<file path="src/rtl/reg_array_sb.sv">
// reg_array_sb: 2R/1W register file with a 1-bit pending-write scoreboard,
// optional write bypass and optional registered read outputs.
module reg_array_sb #(
  parameter int DATA_W   = 32,
  parameter int ADDR_W   = 5,
  parameter bit ZERO_REG = 1'b1,
  parameter bit BYPASS   = 1'b1,
  parameter bit READ_REG = 1'b0
) (
  input  logic                 clk_Regs,
  input  logic                 rst_n_Regs,
  input  logic                 Reg_Write,
  input  logic [ADDR_W-1:0]    W_Addr,
  input  logic [DATA_W-1:0]    W_Data,
  input  logic [ADDR_W-1:0]    R_Addr_A,
  input  logic [ADDR_W-1:0]    R_Addr_B,
  input  logic                 Rd_En,
  input  logic                 Issue_Valid,
  input  logic [ADDR_W-1:0]    Issue_Addr,
  output logic [DATA_W-1:0]    R_Data_A,
  output logic [DATA_W-1:0]    R_Data_B,
  output logic                 Busy_A,
  output logic                 Busy_B,
  output logic [2**ADDR_W-1:0] Pending
);
  localparam int DEPTH = 2**ADDR_W;
  logic [DATA_W-1:0] regs_q [DEPTH];
  logic [DEPTH-1:0]  pending_q, pending_d;
  logic              wr_ok, iss_ok, zero_a, zero_b, byp_a, byp_b;
  logic [DATA_W-1:0] val_a, val_b;
  assign wr_ok  = Reg_Write && !(ZERO_REG && W_Addr == '0);
  assign iss_ok = Issue_Valid && !(ZERO_REG && Issue_Addr == '0);
  // Set is applied after clear so a same-cycle issue keeps the newer producer pending.
  always_comb begin
    pending_d = pending_q;
    if (wr_ok) pending_d[W_Addr] = 1'b0;
    if (iss_ok) pending_d[Issue_Addr] = 1'b1;
  end
  always_ff @(posedge clk_Regs or negedge rst_n_Regs) begin
    if (!rst_n_Regs) begin
      for (int i = 0; i < DEPTH; i++) regs_q[i] <= '0;
      pending_q <= '0;
    end else begin
      if (wr_ok) regs_q[W_Addr] <= W_Data;
      pending_q <= pending_d;
    end
  end
  assign zero_a = ZERO_REG && R_Addr_A == '0;
  assign zero_b = ZERO_REG && R_Addr_B == '0;
  assign byp_a  = BYPASS && Reg_Write && W_Addr == R_Addr_A;
  assign byp_b  = BYPASS && Reg_Write && W_Addr == R_Addr_B;
  assign val_a  = zero_a ? '0 : byp_a ? W_Data : regs_q[R_Addr_A];
  assign val_b  = zero_b ? '0 : byp_b ? W_Data : regs_q[R_Addr_B];
  assign Busy_A = !zero_a && !byp_a && pending_q[R_Addr_A];
  assign Busy_B = !zero_b && !byp_b && pending_q[R_Addr_B];
  assign Pending = pending_q;
  generate
    if (READ_REG) begin : g_rreg
      logic [DATA_W-1:0] rd_a_q, rd_b_q;
      always_ff @(posedge clk_Regs or negedge rst_n_Regs) begin
        if (!rst_n_Regs) begin
          rd_a_q <= '0;
          rd_b_q <= '0;
        end else if (Rd_En) begin
          rd_a_q <= val_a;
          rd_b_q <= val_b;
        end
      end
      assign R_Data_A = rd_a_q;
      assign R_Data_B = rd_b_q;
    end else begin : g_rcomb
      logic unused_rd_en;
      assign unused_rd_en = Rd_En;
      assign R_Data_A = val_a;
      assign R_Data_B = val_b;
    end
  endgenerate
endmodule

</file>
<file path="config.mk">
export PLATFORM = asap7
export DESIGN_NAME = reg_array_sb
export DESIGN_NICKNAME = d
export VERILOG_FILES = /design/src/rtl/reg_array_sb.sv
export SDC_FILE = /design/constraint.sdc
export NUM_CORES = 2
export LEC_CHECK = 0
export ABC_CLOCK_PERIOD_IN_PS = 360
export BUFFER_PORTS_ARGS = -buffer_cell BUFx4_ASAP7_75t_R
export CAP_MARGIN = 5
export CELL_PAD_IN_SITES_DETAIL_PLACEMENT = 1
export CELL_PAD_IN_SITES_GLOBAL_PLACEMENT = 1
export CORE_MARGIN = 1.5
export CORE_UTILIZATION = 46
export CORNER = WC
export DETAILED_ROUTE_END_ITERATION = 8
export PLACE_DENSITY_LB_ADDON = 0.1
export RECOVER_POWER = 50
export SLEW_MARGIN = 30
export SYNTH_ARGS = -nofsm -noshare
export SYNTH_HDL_FRONTEND = slang
export SYNTH_SLANG_ARGS = --single-unit
</file>
<file path="constraint.sdc">
# times in ps, capacitances in fF
create_clock -name clk_Regs -period 360 [get_ports clk_Regs]
set_input_delay 18 -clock clk_Regs [delete_from_list [all_inputs] [get_ports clk_Regs]]
set_output_delay 18 -clock clk_Regs [all_outputs]
set_load 2 [all_outputs]
</file>
==> Yosys cells after proc, flatten, opt, wreduce, memory -nomap -nowiden <==
Cells that the tools add are included.
{ "word_totals": {"wordCells": 95, "input_bits": 57, "regBits": 1056, "output_inout_bits": 98} }
{ "op_classes": {"muxes": 23, "n_eq_ne": 2, "n_bitwise": 6, "magnitude_cmp": 10, "n_reduce_logical": 21} }
{ "op_table": {"columns": ["op", "count"], "rows": [
  ["bitwise mux 1024 bit", 1],
  ["2-to-1 mux 32 bit", 11],
  ["binary-select mux 32 bit (select 5 bit)", 2],
  ["demux 32 bit (select 5 bit)", 1],
  ["bitwise AND 32 bit", 1],
  ["inverter 32 bit", 1],
  ["bitwise OR 32 bit", 1],
  ["less-than comparator 5 x 6 -> 1 bit, second input constant", 4],
  ["logical NOT 5 bit", 4],
  [">= comparator 6 bit, second input constant", 3],
  ["inverter 5 -> 6 bit", 3],
  ["logical AND 1 bit", 11],
  ["binary-select mux 1 bit (select 5 bit)", 2],
  ["demux 1 bit (select 5 bit)", 2],
  ["== test 5 bit", 2],
  [">= comparator 5 x 1 -> 1 bit, second input constant", 2],
  ["logical NOT 1 bit", 6],
  ["less-than comparator 6 x 1 -> 1 bit, second input constant", 1],
  ["2-to-1 mux 1 bit", 4]
]} }

==> Logic depth before layout (Yosys ltp) <==
{ "logic_depth": {"ltp_word": 9, "depth_mapped": 10} }

==> Worst setup path after synthesis <==
No wires, ideal clock.
{ "synth_path": {"path_type": "in2out", "start": "input port W_Addr[3]", "end": "output port R_Data_B[18]", "required_time_ps": 342.0, "t_arrival_ps": 353.1, "path_stages": 7, "slack_ps": -11.1, "path_buffers": 2, "path_cell_list": "BUFx3 XOR2x2 OR4x1 OR3x1 BUFx3 OA21x2 OA31x2"} }
{ "synth_via": {"elab_chain_cells": 4} }
{ "synth_rtl": {"columns": ["item", "line_no", "rtl"], "rows": [
  ["start, declared", "13", "input logic [ADDR_W-1:0] W_Addr,"],
  ["== test 5 bit", "51", "assign byp_b = BYPASS && Reg_Write && W_Addr == R_Addr_B;"],
  ["logical AND 1 bit", "51", null],
  ["2-to-1 mux 32 bit (2 in series)", "53", "assign val_b = zero_b ? '0 : byp_b ? W_Data : regs_q[R_Addr_B];"],
  ["end, declared", "21", "output logic [DATA_W-1:0] R_Data_B,"]
]} }
No other way between the ends.

==> Worst setup path after layout <==
{ "layout_path": {"start": "register pending_q[19], in the netlist Pending[19]", "end": "output port Busy_A"} }
{ "layout_via": {"elab_chain_cells": 3} }
{ "layout_rtl": {"columns": ["item", "line_no", "rtl"], "rows": [
  ["start, declared", "28", "logic [DEPTH-1:0] pending_q, pending_d;"],
  ["start signal, assigned", "45", "pending_q <= pending_d;"],
  ["binary-select mux 1 bit (select 5 bit)", "54", "assign Busy_A = !zero_a && !byp_a && pending_q[R_Addr_A];"],
  ["2-to-1 mux 1 bit (implied by the code)", "54", null],
  ["logical AND 1 bit", "54", null],
  ["end, declared", "22", "output logic Busy_A,"]
]} }
No other way between the ends. The select of a mux whose other input is x is not followed.

==> out/results.txt <==
Synth top area share: 40.7%
xor/xnor share of the synthesized area: 0.0842%
Compound-Gate Fraction of Synth Area: 29.0%
top_reg_cell synth: DFFASRHQNx1
Seq/Total Area, Yosys: 40.7%
crit start category: register
synthesized area per cell: 0.132 sq um
Slew @ Worst Pin: 455 ps
Hold Slack: 10.2 ps
top cells by count, synth: AO21x1, NOR2x1, DFFASRHQNx1, NAND2x1, OA211x2
Area contributors post-synth: DFFASRHQNx1, AO21x1, NOR2x1, OA211x2, NAND2x1
I/O Pins: 155
Slew HR: -42.2%
Max VDD drop: 4.63 mV
GR Util All Layers: 18.3%
Die Height: 48.5 microns
synthesized flop and latch total: 1023
WL per Instance: 3.71 microns
total wire length: 37200 microns
routability congestion estimate: 0.636
Global Route M2 Usage: 41.3%
status: complete, but fails checks
Power Density: 8990 mW/mm^2
DR vias/cell: 8.55
Starting Density: 46.2%
largest family of logic cells by synthesized area: compound AO/OA/AOI/OAI gates
GRT M3 Usage: 36.9%
Pre-antenna DRT Iters: 5
Max FO, Critical Path: 3
max cap viols: 0
min-delay worst type: in -> reg
Worst Path Arrival: 566 ps
number of global-route vias before repair: 74100
Setup Skew: 0 ps
Chip Width: 48.5 microns
Simple-Gate Fraction of Synth Area: 22.1%
Cell Rows: 168
Worst-Skew Late Latency: 136 ps
input/output buffers: 152
asr flop ratio synth: 100%
Leakage: 11700 nW
CP required: 342 ps
Ys Warns: 1
critical path's slowest cell: DFFASRHQNx1
post-place setup slack: -172 ps
Setup violations, final: 585
Layout Nets: 9623
WS Path Type: reg -> out
CTS Sinks: 1023
Syn-to-layout area delta: 22.5%
Max Root-Sink Buffers: 3
Post-Route Setup TNS: -51387 ps
cells along the critical path: NAND2x1 > OA211x2 > OR3x1 > OA211x2 > OR3x1 > AND4x1 > BUFx6f
final worst slack: -224 ps
final worst path period share: 162%
Initial DRC Count: 2271
top-count cell post-synth: AO21x1
GRT Max-Usage Layer: M2
total CTS buffers: 66
CTS tree: built
Max Slew Vio Count: 232
largest net degree at the start of global routing: 62
slowest stage delay, CP: 112 ps
total core area: 0.00206 sq mm
RSZ-0062 raised after global routing: yes
fraction of layout cells with a size suffix above 1: 36.7%
# DRC: 0
synth unique cells: 37
Final Hold Fails: 0
Final min period: 584 ps
Post-Syn Instances: 7206
failing checks: slew limit, setup timing
antenna diode count: 0
fmax: 1710 MHz
DP HPWL: 26600 microns
DIE AREA: 0.00235 sq mm
Pwr Total: 10.5 mW
routed vias: 85800
Yosys top cell by area: DFFASRHQNx1
Critical Path Sink Type: primary output
total gr overflow: 0
CTS root buf: BUFx16f
first-pass GRT wire length: 51200 microns
H-tree depth: 3
GRT M4 Usage: 6.10%
Reg clk slew, reported paths: 24 ps
Antenna Violating Nets Remaining: 0
post-synthesis adder-cell area fraction: 0%
mapped cell area: 953 sq um
==> flip-flops by register name, indices dropped and copies added, names as in the netlist <==
register,flops
regs_q,992
Pending,31
==> per-stage QoR <==
stage,instances,utilization [%],instance area [sq um]
finish,10000,56.6,1170
detailed placement,9750,54.0,1110
global placement,9750,54.0,1110
floorplan,8228,-,999
global route,10000,56.6,1170
CTS,10000,56.5,1170
==> path summary, 6_finish.rpt <==
kind | depth (start not counted) | endpoint | start | slack, ps
worst max register to register | 5 | regs_q[445] | regs_q[445] | 74
min in group asynchronous | 5 | regs_q[740] | rst_n_Regs | 122
worst max-delay path | 7 | Busy_A | Pending[19] | -224
max in group asynchronous | 8 | regs_q[17] | rst_n_Regs | -113
worst min register to register | 2 | Pending[25] | Pending[25] | 112
worst min-delay path | 3 | regs_q[677] | W_Data[5] | 10
==> placed cells by master (no fill, tap or decap), types with 152 or more instances in the layout <==
cell and count:
TIEHIx1 1023, NOR2x1 1051, BUFx6f 325, NAND2x1 752, BUFx3 222, AO21x1 1290, OA21x2 325, AND2x2 152
OA211x2 691, BUFx2 1338, INVx1 395, DFFASRHQNx1 1023
==> critical path: cells and delay by family (launching register included) <==
family	cells	cell delay (ps)
and+or+nand+nor	4	165
DFF	1	112
buffers and inverters	1	33
AOI/OAI and AO/OA	2	117
==> cell families (layout without fill, tap and decap cells) <==
family / count (synthesis) / after routing
AO/OA/AOI/OAI: 2631 / 2631
XOR/XNOR: 5 / 5
AND/OR/NAND/NOR: 2382 / 2382
other: 2 / 1024
buffers and inverters: 1163 / 2550
flip-flops: 1023 / 1023
==> final cells by class <==
type | instances | area (sq um)
tie cells | 1024 | 44.8
fillers | 15200 | 896
inverters | 437 | 20.0
flip-flops and latches | 1023 | 388
multi-input cells | 5018 | 489
well taps | 421 | 12.3
clock inverters | 18 | 1.56
repair buffers | 1996 | 177
clock buffers | 99 | 34.3
==> where the power goes <==
group	total, mW	internal [mW]	switching (mW)
clock network	2.72	1.69	1.04
logic	3.90	2.19	1.70
registers	3.87	3.31	0.557
total	10.5	7.19	3.29
==> layer usage <==
layer / vias up / wire, microns
M2: 49300 / 11800
M1: 28300 / -
M5: 18 / 1710
M3: 7449 / 17700
M6: 2 / 62
M7: - / 0
M4: 661 / 5900
==> what timing repair did <==
item                                    4_1_cts  5_1_grt
hold buffers                                 77        2
endpoints found under the hold margin       867        1
setup buffers                                67       34
pin swaps                                   236      155
endpoints found under the setup margin       97       85
Note: power is estimated with default switching activity, not from simulation.
